==> config.mk <==
export PLATFORM = asap7
export DESIGN_NAME = quad_step_decoder
export DESIGN_NICKNAME = d
export VERILOG_FILES = /design/src/rtl/quad_step_decoder.sv
export SDC_FILE = /design/constraint.sdc
export NUM_CORES = 1
export LEC_CHECK = 0
export ABC_AREA = 1
export BUFFER_PORTS_ARGS = -buffer_cell BUFx2_ASAP7_75t_R
export CORE_UTILIZATION = 59
export CORNER = TC
export DETAILED_ROUTE_END_ITERATION = 12
export MAX_ROUTING_LAYER = M5
export PLACE_DENSITY = 0.81
export SLEW_MARGIN = 20
export SYNTH_ARGS = -nofsm -noshare
export SYNTH_HDL_FRONTEND = slang
export SYNTH_SLANG_ARGS = --single-unit
==> constraint.sdc <==
# times in ps, capacitances in fF
create_clock -name clk -period 275 [get_ports clk]
set_input_delay 13.75 -clock clk [delete_from_list [all_inputs] [get_ports clk]]
set_output_delay 13.75 -clock clk [all_outputs]
set_load 1 [all_outputs]
==> src/rtl/quad_step_decoder.sv <==
// Quadrature step decoder: synchronises and glitch-filters A/B/index, then turns
// filtered Gray transitions into step, index-load and illegal-transition pulses.
//
// state | meaning
// PRIME | post-reset settle; filtered levels seeded straight from the synchronisers
// TRACK | filtered A/B compared cycle to cycle for steps, errors and index loads
module quad_step_decoder #(
    parameter int SYNC_STAGES = 2,
    parameter int FILT_CYCLES = 4,
    parameter int ERR_CNT_W   = 8
) (
    input  logic                 clk,
    input  logic                 rst,
    input  logic                 qa,
    input  logic                 qb,
    input  logic                 idx,
    output logic                 step_en,
    output logic                 step_up,
    output logic                 load_req,
    output logic                 err_pulse,
    output logic [ERR_CNT_W-1:0] err_cnt,
    output logic [1:0]           state_ab
);
    localparam int CNT_W = (FILT_CYCLES > 1) ? $clog2(FILT_CYCLES) : 1;
    localparam logic [CNT_W-1:0] CNT_LAST = CNT_W'(FILT_CYCLES - 1);

    typedef enum logic {
        PRIME = 1'b0,
        TRACK = 1'b1
    } state_t;

    state_t                   state_q, state_d;
    logic [SYNC_STAGES-1:0]   sync_a, sync_b, sync_i;
    logic [2:0]               raw_s;
    logic [2:0]               filt_q, filt_d;
    logic [2:0]               prev_q, prev_d;
    logic [2:0][CNT_W-1:0]    fcnt_q, fcnt_d;
    logic [CNT_W-1:0]         prime_q, prime_d;
    logic                     step_en_d, step_up_d, load_req_d, err_pulse_d;
    logic [ERR_CNT_W-1:0]     err_cnt_d;

    always_ff @(posedge clk or posedge rst) begin
        if (rst) begin
            sync_a <= '0;
            sync_b <= '0;
            sync_i <= '0;
        end else begin
            sync_a <= {sync_a[SYNC_STAGES-2:0], qa};
            sync_b <= {sync_b[SYNC_STAGES-2:0], qb};
            sync_i <= {sync_i[SYNC_STAGES-2:0], idx};
        end
    end

    // Channel packing used throughout: bit 2 = A, bit 1 = B, bit 0 = index.
    assign raw_s    = {sync_a[SYNC_STAGES-1], sync_b[SYNC_STAGES-1], sync_i[SYNC_STAGES-1]};
    assign state_ab = filt_q[2:1];

    always_comb begin
        state_d     = state_q;
        filt_d      = filt_q;
        prev_d      = prev_q;
        fcnt_d      = fcnt_q;
        prime_d     = prime_q;
        step_en_d   = 1'b0;
        step_up_d   = step_up;
        load_req_d  = 1'b0;
        err_pulse_d = 1'b0;
        err_cnt_d   = err_cnt;

        case (state_q)
            PRIME: begin
                if (prime_q == CNT_LAST) begin
                    filt_d  = raw_s;
                    prev_d  = raw_s;
                    fcnt_d  = '0;
                    state_d = TRACK;
                end else begin
                    prime_d = prime_q + CNT_W'(1);
                end
            end
            TRACK: begin
                for (int ch = 0; ch < 3; ch++) begin
                    if (raw_s[ch] != filt_q[ch]) begin
                        if (fcnt_q[ch] == CNT_LAST) begin
                            filt_d[ch] = raw_s[ch];
                            fcnt_d[ch] = '0;
                        end else begin
                            fcnt_d[ch] = fcnt_q[ch] + CNT_W'(1);
                        end
                    end else begin
                        fcnt_d[ch] = '0;
                    end
                end
                prev_d = filt_q;

                case ({prev_q[2:1], filt_q[2:1]})
                    4'b00_10, 4'b10_11, 4'b11_01, 4'b01_00: begin
                        step_en_d = 1'b1;
                        step_up_d = 1'b1;
                    end
                    4'b00_01, 4'b01_11, 4'b11_10, 4'b10_00: begin
                        step_en_d = 1'b1;
                        step_up_d = 1'b0;
                    end
                    4'b00_11, 4'b11_00, 4'b10_01, 4'b01_10: begin
                        err_pulse_d = 1'b1;
                        if (err_cnt != '1)
                            err_cnt_d = err_cnt + ERR_CNT_W'(1);
                    end
                    default: ;
                endcase

                if (filt_q[0] && !prev_q[0] && (filt_q[2:1] == 2'b00))
                    load_req_d = 1'b1;
            end
            default: state_d = PRIME;
        endcase
    end

    always_ff @(posedge clk or posedge rst) begin
        if (rst) begin
            state_q   <= PRIME;
            filt_q    <= '0;
            prev_q    <= '0;
            fcnt_q    <= '0;
            prime_q   <= '0;
            step_en   <= 1'b0;
            step_up   <= 1'b0;
            load_req  <= 1'b0;
            err_pulse <= 1'b0;
            err_cnt   <= '0;
        end else begin
            state_q   <= state_d;
            filt_q    <= filt_d;
            prev_q    <= prev_d;
            fcnt_q    <= fcnt_d;
            prime_q   <= prime_d;
            step_en   <= step_en_d;
            step_up   <= step_up_d;
            load_req  <= load_req_d;
            err_pulse <= err_pulse_d;
            err_cnt   <= err_cnt_d;
        end
    end
endmodule

==> flow_metrics.env, run 1 <==
export IMPL_period_minus_slack_ps=249
export IMPL_route_vias_total=1679
export IMPL_grt_ovfl_total=0
export IMPL_diodes=0
export IMPL_die_area_um2=76.6
export IMPL_synth_most_common_cell="DFFASRHQNx1"
export IMPL_drt_iter0_drc=17
export IMPL_port_buffers=18
export IMPL_clockRootBuffer="BUFx2"
export IMPL_final_nets=251
export IMPL_crit_path_max_incr_delay_ps=91
export IMPL_critPathSlowestCell="DFFASRHQNx1"
export IMPL_cts_sinks=33
export IMPL_cts_tree="done"
export IMPL_final_util_pct=74.1
export IMPL_die_w_um=8.75
export IMPL_grt_pass1_vias=1657
export IMPL_power_frac_seq_pct=34.9
export IMPL_rsz0062_at_grt="no"
export IMPL_worstSetupPathType="flip-flop to flip-flop"
export IMPL_required_ps=307
export IMPL_setup_worst_path_end_class="flip-flop"
export IMPL_clockBufferDepth=2
export IMPL_grt_use_total_pct=9.28
export IMPL_io_pins=19
export IMPL_ys_seq_area_share_pct=46.5
export IMPL_grt_first_pass_wirelength_um=706
export IMPL_run_status="completed"
export IMPL_swShare_pct=43.1
export IMPL_worstPathArrival_ps=282
export IMPL_pre_cts_slack_ps=26.9
export IMPL_cp_max_fo=9
export IMPL_ant_nets=0
export IMPL_avgRoutedWirePerCell_um=1.36
export IMPL_finalSetupTns_ps=0
export IMPL_hpwl_um=322
export IMPL_synth_common_cells="DFFASRHQNx1 (33), INVx1 (30), OAI21x1 (24)"
export IMPL_hold_path_class="input port to flip-flop"
export IMPL_yosysWarnings=1
export IMPL_grt_max_degree=23
export IMPL_ys_types=26
export IMPL_pwr_share_comb_pct=54.6
export IMPL_worst_pin_slew_ps=101
export IMPL_cts_setup_buffers=0
export IMPL_synthTopCellsByArea="DFFASRHQNx1 (47%), OAI21x1 (10%), NOR2x1 (5.5%)"
export IMPL_ys_flop_type="DFFASRHQNx1"
export IMPL_fin_crit_sh_pct=90.6
export IMPL_cts_made_buffers=5
export IMPL_p_leak_nw=20.8
export IMPL_power_frac_clock_pct=10.5
export IMPL_clk_pin_slew_ps=29
export IMPL_syn_area_um2=26.9
export IMPL_drc=0
export IMPL_cts_repair_resized=0
export IMPL_core_area_um2=43.4
export IMPL_max_freq_mhz=4010
export IMPL_ctsHtreeMaxLevel=2
export IMPL_synth_area_leader_cell="DFFASRHQNx1"
export IMPL_start_kind="flip-flop"
export IMPL_start_util_pct=62.0
export IMPL_finalHoldViolCount=0
export IMPL_syn_area_per_cell_um2=0.149
export IMPL_drive_gt1_share_pct=29.6
export IMPL_die_y_um=8.75
export IMPL_gp_congestion=0.527
export IMPL_num_rows=24
export IMPL_firstDrtPassIters=2
export IMPL_synth_top_cell_area_share_pct=46.5
export IMPL_max_cap_violations=0
export IMPL_intPower_w=0.000393
export IMPL_drv_slew=0
export IMPL_ir_worst_vdd_mv=6.02
export IMPL_worst_slack_ps=25.8
export IMPL_relSlewSlack_pct=68.4
export IMPL_totalWireLength_um=401
export IMPL_clk_latency_ps=50
export IMPL_setup_violations=0
export IMPL_power_density_mw_per_mm2=21500
export IMPL_area_delta_synth_final_pct=19.5
export IMPL_crit_chain="INVx2 -> AO21x1 -> OA22x2 -> NAND2x1"
export IMPL_ys_ff_latch=33
export IMPL_syn_inst=180
export IMPL_holdBufCountCts=11
export IMPL_via_per_inst=5.69
export IMPL_skew_ps=4.11
export IMPL_p_sw_w=0.000297
export IMPL_postSynth_asyncResetShare_pct=100
[power by group through the flow]
| stage | combinational, W | clock [W] | sequential (W) |
|---|---|---|---|
| 2_1_floorplan | 0.000340 | 0 | 0.000236 |
| 3_3_place_gp | 0.000369 | 0 | 0.000244 |
| 3_5_place_dp | 0.000376 | 0 | 0.000246 |
| 4_1_cts | 0.000379 | 0.0000740 | 0.000241 |
| 5_1_grt | 0.000396 | 0.0000771 | 0.000244 |
| 6_report | 0.000377 | 0.0000728 | 0.000241 |
[metal layers]
metal	global-route usage, %	wire length [um]	vias up
M7	-	0	-
M6	-	0	0
M5	2.08	13	0
M4	2.68	30	13
M3	15.8	215	78
M2	14.0	141	933
M1	-	-	655
[logic make-up (layout without fill, tap and decap cells)]
family,Yosys count,count (layout),synth area share (%)
xor gates and xnor gates,13,13,7.75
buffers and inverters,40,75,8.18
AOI/OAI and AO/OA,43,43,18.2
other,1,33,0.163
and+or+nand+nor,50,50,19.2
DFF,33,33,46.5
[placed cells by master (no fill, tap or decap), types with 5 or more instances in the layout]
cell type    synthesis  final
AOI21x1              8      8
OR3x1                5      5
XOR2x2               8      8
INVx1               30     30
AO21x1               7      7
AND2x2               5      5
BUFx2                2     37
NAND2x1              9      9
DFFASRHQNx1         33     33
OAI21x1             24     24
NOR2x1              17     17
TIEHIx1              1     33
XNOR2x2              5      5
[worst max-delay path: cells and delay by family, from the launching register on]
kind            cells  cell delay, ps
buf+inv             1              36
simple gates        1              11
flops               1              91
compound gates      2              92
[final timing paths]
path,cells after the start,slack [ps],from,to
min in group asynchronous,4,16,rst,err_cnt[0]
max in group asynchronous,5,169,rst,prev_q[1]
worst max-delay path,4,26,state_q,prev_q[2]
worst min-delay path,4,11,qb,sync_b[0]
worst min register to register,1,43,sync_a[0],sync_a[1]
worst max register to register,4,26,state_q,prev_q[2]
[registers in the layout, summed over array words and instances, names as in the netlist]
register   cells
sync_a         2
sync_i         2
sync_b         2
err_pulse      1
step_up        1
fcnt_q         6
load_req       1
step_en        1
prime_q        2
prev_q         3
state_q        1
filt_q         3
err_cnt        8
[area by class of cell]
| class | instances | area (um^2) |
|---|---|---|
| flip-flops and latches | 33 | 12.5 |
| multi-input cells | 106 | 12.1 |
| fillers | 227 | 11.3 |
| repair buffers | 33 | 2.46 |
| inverters | 34 | 1.59 |
| tie cells | 33 | 1.44 |
| well taps | 48 | 1.40 |
| clock buffers | 8 | 0.583 |
[through the flow]
| step | total power, W | instances | area (um^2) | hold WS, ps |
|---|---|---|---|---|
| 2_1_floorplan | 0.000575 | 212 | 28.3 | 3.37 |
| 4_1_cts | 0.000694 | 295 | 32.1 | 9.57 |
| 3_3_place_gp | 0.000613 | 276 | 30.7 | 19.2 |
| 3_5_place_dp | 0.000622 | 276 | 30.7 | 19.6 |
| 6_report | 0.000690 | 295 | 32.1 | 11.5 |
| 5_1_grt | 0.000718 | 295 | 32.1 | 9.49 |
No activity file was read; power rests on OpenSTA's default activity.
==> run 2, diff against run 1 <==
--- a/config.mk
+++ b/config.mk
@@ -7,11 +7,12 @@
 export LEC_CHECK = 0
 export ABC_AREA = 1
 export BUFFER_PORTS_ARGS = -buffer_cell BUFx2_ASAP7_75t_R
-export CORE_UTILIZATION = 59
+export CORE_UTILIZATION = 60
 export CORNER = TC
+export CTS_BUF_LIST = BUFx2_ASAP7_75t_R
 export DETAILED_ROUTE_END_ITERATION = 12
 export MAX_ROUTING_LAYER = M5
-export PLACE_DENSITY = 0.81
+export PLACE_DENSITY = 0.82
 export SLEW_MARGIN = 20
 export SYNTH_ARGS = -nofsm -noshare
 export SYNTH_HDL_FRONTEND = slang
==> run 2 against run 1 <==
Compared with the run above:
- power about the same
- sequential cell count stayed put
- worst hold slack gained 0.63 ps
- core utilization is 0.84 points higher
- global-route usage decreased by 0.29 points
- combinational power is essentially flat
- first-iteration DRC count is 29% higher
- largest cell class unchanged
- largest power group unchanged
- highest routed layer unchanged
==> flow_metrics.env, run 2 (synthesized netlist as in run 1, its figures left out) <==
export IMPL_run_status="completed"
export IMPL_startpoint="err_cnt[0]"
export IMPL_grt_use_total_pct=8.99
export IMPL_critPathCapture="err_cnt[2]"
export IMPL_regToRegStartpoint="err_cnt[0]"
export IMPL_drt_iter0_drc=22
export IMPL_critical_path_buf_inv_count=1
export IMPL_firstDrtPassIters=2
export IMPL_cp_max_fo=8
export IMPL_clk_pin_slew_ps=29
export IMPL_port_buffers=18
export IMPL_required_ps=307
export IMPL_start_kind="flip-flop"
export IMPL_hold_path_class="input port to async pin"
export IMPL_die_y_um=8.70
export IMPL_io_pins=19
export IMPL_worst_pin_slew_ps=98.5
export IMPL_r2r_end="err_cnt[2]"
export IMPL_largestRegisters="err_cnt x8, fcnt_q x6"
export IMPL_setup_violations=0
export IMPL_crit_path_max_incr_delay_ps=83
export IMPL_r2r_cells=6
export IMPL_rsz0062_at_grt="no"
export IMPL_cts_made_buffers=5
export IMPL_regMostFlops="err_cnt"
export IMPL_grt_max_degree=34
export IMPL_cts_setup_buffers=0
export IMPL_worstSetupPathType="flip-flop to flip-flop"
export IMPL_ant_nets=0
export IMPL_ctsHtreeMaxLevel=2
export IMPL_clockBufferDepth=2
export IMPL_drc=0
export IMPL_start_util_pct=62.5
export IMPL_ir_worst_vdd_mv=5.22
export IMPL_core_area_um2=43.0
export IMPL_critPathSlowestCell="DFFASRHQNx1"
export IMPL_max_cap_violations=0
export IMPL_die_w_um=8.70
export IMPL_worstPathArrival_ps=277
export IMPL_power_density_mw_per_mm2=21400
export IMPL_route_vias_total=1652
export IMPL_rrSetupSlack_ps=31
export IMPL_clockRootBuffer="BUFx2"
export IMPL_pre_cts_slack_ps=30.6
export IMPL_p_leak_nw=21.1
export IMPL_crit_family="simple AND/OR/NAND/NOR gates"
export IMPL_max_freq_mhz=4090
export IMPL_grt_first_pass_wirelength_um=677
export IMPL_diodes=0
export IMPL_cp_num_cells=6
export IMPL_period_minus_slack_ps=244
export IMPL_grt_ovfl_total=0
export IMPL_setup_worst_path_end_class="flip-flop"
export IMPL_cts_sinks=33
export IMPL_area_delta_synth_final_pct=19.8
export IMPL_finalSetupTns_ps=0
export IMPL_num_rows=24
export IMPL_die_area_um2=75.6
export IMPL_via_per_inst=5.58
export IMPL_avgRoutedWirePerCell_um=1.33
export IMPL_final_common_cell="BUFx2"
export IMPL_drv_slew=0
export IMPL_largest_reg_flops=8
export IMPL_relSlewSlack_pct=69.2
export IMPL_mostFrequentLayoutCells="BUFx2 (36), DFFASRHQNx1 (33), TIEHIx1 (33), INVx1 (30), OAI21x1 (24)"
export IMPL_crit_chain="NOR2x2 -> NAND2x2 -> NOR2x2 -> INVx5 -> NAND2x2 -> OAI21x1"
export IMPL_hpwl_um=307
export IMPL_grt_pass1_vias=1641
export IMPL_finalHoldViolCount=0
export IMPL_fin_crit_sh_pct=88.9
export IMPL_final_nets=252
export IMPL_worst_slack_ps=30.5
export IMPL_drive_gt1_share_pct=29.8
export IMPL_gp_congestion=0.558
export IMPL_cts_tree="done"
export IMPL_dp_cells=278
export IMPL_clk_latency_ps=50
export IMPL_instances_no_fill=296
export IMPL_cts_repair_resized=0
export IMPL_totalWireLength_um=395
export IMPL_skew_ps=4.34
[run 2: metrics by stage]
step                      util [%]  total power (W)  cell area [um^2]  hold WS (ps)
after floorplan                  -         0.000575              28.3          3.37
after global placement        71.8         0.000610              30.9          19.2
after detailed placement      71.8         0.000620              30.9          19.2
after CTS                     74.9         0.000694              32.2          9.62
after global routing          74.9         0.000718              32.2          8.64
final                         74.9         0.000691              32.2          12.1
[run 2: worst min path at each step]
stage                     startpoint   endpoint  slack [ps]  depth (start not counted)
after floorplan                   qa  sync_a[0]           3                          0
after global placement            qb  sync_b[0]          19                          1
after detailed placement          qa  sync_a[0]          19                          1
after CTS                         qb  sync_b[0]          10                          4
after global routing             idx  sync_i[0]           9                          4
final                            rst  sync_i[1]          12                          4
[run 2: timing repair]
action,4_1_cts,5_1_grt
hold endpoints to repair,36,0
hold buffers,10,0
endpoints found under the setup margin,0,0
[run 2: where the power goes]
part           total (W)  switching, W  internal (W)  leakage, nW
Clock          0.0000742     0.0000450     0.0000292        0.546
Sequential      0.000239     0.0000479      0.000191         5.75
Combinational   0.000378      0.000205      0.000173         14.8
Total           0.000691      0.000298      0.000393         21.1
[run 2: layer usage]
metal	vias to the layer above	GRT usage (%)	routed length, um
M4	14	2.11	33
M1	657	-	-
M5	0	2.66	13
M6	0	-	0
M2	911	13.5	130
M7	-	-	0
M3	70	15.2	218
[run 2: area by class of cell]
class / count / area, um^2
Inverter: 34 / 1.59
Fill cell: 222 / 10.8
Timing Repair Buffer: 34 / 2.57
Clock buffer: 8 / 0.583
Multi-Input combinational cell: 106 / 12.1
Tap cell: 48 / 1.40
Sequential cell: 33 / 12.5
Tie cell: 33 / 1.44
[run 2: worst register-to-register path: stages, from the launching register on]
cell and delay (ps):
DFFASRHQNx1 83, NOR2x2 28, NAND2x2 29, NOR2x2 37
INVx5 18, NAND2x2 16, OAI21x1 16
==> run 3, diff against run 2 <==
==> constraint.sdc (replaced) <==
# times in ps, capacitances in fF
create_clock -name clk -period 240 [get_ports clk]
set_input_delay 12 -clock clk [delete_from_list [all_inputs] [get_ports clk]]
set_output_delay 12 -clock clk [all_outputs]
set_load 1 [all_outputs]
==> run 3 against run 2 <==
Compared with the run above:
- cell area up 2.0%
- sequential cell count unchanged
- final cell count up 2.7%
- critical endpoint is now err_cnt[4]
==> flow_metrics.env, run 3 (synthesized netlist as in run 1, its figures left out) <==
export IMPL_startpoint="err_cnt[1]"
export IMPL_drive_gt1_share_pct=32.0
export IMPL_grt_first_pass_wirelength_um=741
export IMPL_fillCellCount=217
export IMPL_ctsHtreeMaxLevel=2
export IMPL_via_per_inst=5.57
export IMPL_p_sw_w=0.000350
export IMPL_worstPathArrival_ps=278
export IMPL_rsz0062_at_grt="no"
export IMPL_die_w_um=8.70
export IMPL_route_vias_total=1692
export IMPL_instances_no_fill=304
export IMPL_diodes=0
export IMPL_final_util_pct=76.4
export IMPL_io_pins=19
export IMPL_hold_path_class="input port to async pin"
export IMPL_hpwl_um=330
export IMPL_grt_ovfl_total=0
export IMPL_ant_nets=0
export IMPL_worst_pin_slew_ps=95.5
export IMPL_mostFrequentLayoutCells="BUFx2 (34), DFFASRHQNx1 (33), TIEHIx1 (33), INVx1 (30), OAI21x1 (24)"
export IMPL_clk_pin_slew_ps=31
export IMPL_required_ps=286
export IMPL_power_density_mw_per_mm2=24300
export IMPL_largestRegisters="err_cnt x8, fcnt_q x6"
export IMPL_die_area_um2=75.6
export IMPL_cts_tree="done"
export IMPL_grt_pass1_vias=1750
export IMPL_multi_input_area_um2=12.1
export IMPL_gp_congestion=0.563
export IMPL_cts_setup_buffers=0
export IMPL_core_area_um2=43.0
export IMPL_pwr_share_comb_pct=56.9
export IMPL_skew_ps=5.35
export IMPL_cts_repair_resized=0
export IMPL_num_rows=24
export IMPL_die_y_um=8.70
export IMPL_setup_worst_path_end_class="flip-flop"
export IMPL_max_freq_mhz=4320
export IMPL_regToRegStartpoint="err_cnt[1]"
export IMPL_max_cap_violations=0
export IMPL_grt_max_degree=25
export IMPL_final_nets=260
export IMPL_avgRoutedWirePerCell_um=1.37
export IMPL_final_seq_area_um2=12.5
export IMPL_clk_latency_ps=52
export IMPL_fin_crit_sh_pct=96.5
export IMPL_totalWireLength_um=417
export IMPL_place_area_um2=31.5
export IMPL_final_common_cell="BUFx2"
export IMPL_p_leak_nw=22.3
export IMPL_ir_worst_vdd_mv=5.64
export IMPL_regMostFlops="err_cnt"
export IMPL_cts_sinks=33
export IMPL_dp_cells=285
export IMPL_finalSetupTns_ps=0
export IMPL_worstSetupPathType="flip-flop to flip-flop"
export IMPL_power_frac_seq_pct=33.2
export IMPL_firstDrtPassIters=2
export IMPL_clockRootBuffer="BUFx2"
export IMPL_drv_slew=0
export IMPL_worst_slack_ps=8.37
export IMPL_grt_use_total_pct=9.88
export IMPL_start_kind="flip-flop"
export IMPL_port_buffers=18
export IMPL_setup_violations=0
export IMPL_pre_cts_slack_ps=11.5
export IMPL_power_frac_clock_pct=9.9
export IMPL_drc=0
export IMPL_clockBufferDepth=2
export IMPL_drt_iter0_drc=11
export IMPL_largest_reg_flops=8
export IMPL_cp_max_fo=6
export IMPL_run_status="completed"
export IMPL_period_minus_slack_ps=232
export IMPL_start_util_pct=62.5
export IMPL_area_delta_synth_final_pct=22.2
export IMPL_relSlewSlack_pct=70.2
export IMPL_holdBufCountCts=11
export IMPL_finalHoldViolCount=0
export IMPL_intPower_w=0.000450
export IMPL_cts_made_buffers=5
export IMPL_swShare_pct=43.7
export IMPL_stdcell_area_um2=32.9
[run 3: power groups by stage]
stage	logic, W	registers [W]	clock network [W]
4_1_cts	0.000458	0.000266	0.0000800
5_1_grt	0.000478	0.000269	0.0000855
3_3_place_gp	0.000441	0.000269	0
6_report	0.000455	0.000265	0.0000794
3_5_place_dp	0.000453	0.000271	0
2_1_floorplan	0.000389	0.000270	0
[run 3: worst paths after layout]
check	end	slack [ps]	depth (start not counted)
worst max-delay path	err_cnt[4]	8	6
worst min-delay path	err_cnt[4]	7	4
worst max register to register	err_cnt[4]	8	6
worst min register to register	sync_b[1]	42	1
max in group asynchronous	step_en	148	5
min in group clk	sync_b[0]	7	4
[run 3: through the flow]
| step | power [W] | hold WS (ps) |
|---|---|---|
| final | 0.000800 | 6.62 |
| after global routing | 0.000833 | 2.90 |
| after CTS | 0.000804 | 5.45 |
| after detailed placement | 0.000724 | 17.5 |
| after global placement | 0.000710 | 17.4 |
| after floorplan | 0.000659 | 1.62 |
[run 3: layout make-up]
cell class              instances  share of cell area (%)
clock inverters                 3                   0.532
repair buffers                 42                    9.89
clock buffers                   5                    1.11
flip-flops and latches         33                    38.0
inverters                      34                    4.83
multi-input cells             106                    36.9
well taps                      48                    4.26
tie cells                      33                    4.39
[run 3: routing by layer]
layer	GRT usage [%]	part of all wire [%]	wire length, um
M6	-	0	0
M7	-	0	0
M4	2.81	7.7	32
M5	2.60	2.9	12
M2	15.1	35	147
M3	16.3	54	224
[run 3: critical path, stage by stage (launching register included)]
cell and delay [ps]:
DFFASRHQNx1 79, NOR2x2 24, NAND2x2 28, NOR2x2 32, BUFx3 32, OAI21x1 17, OAI21x1 14
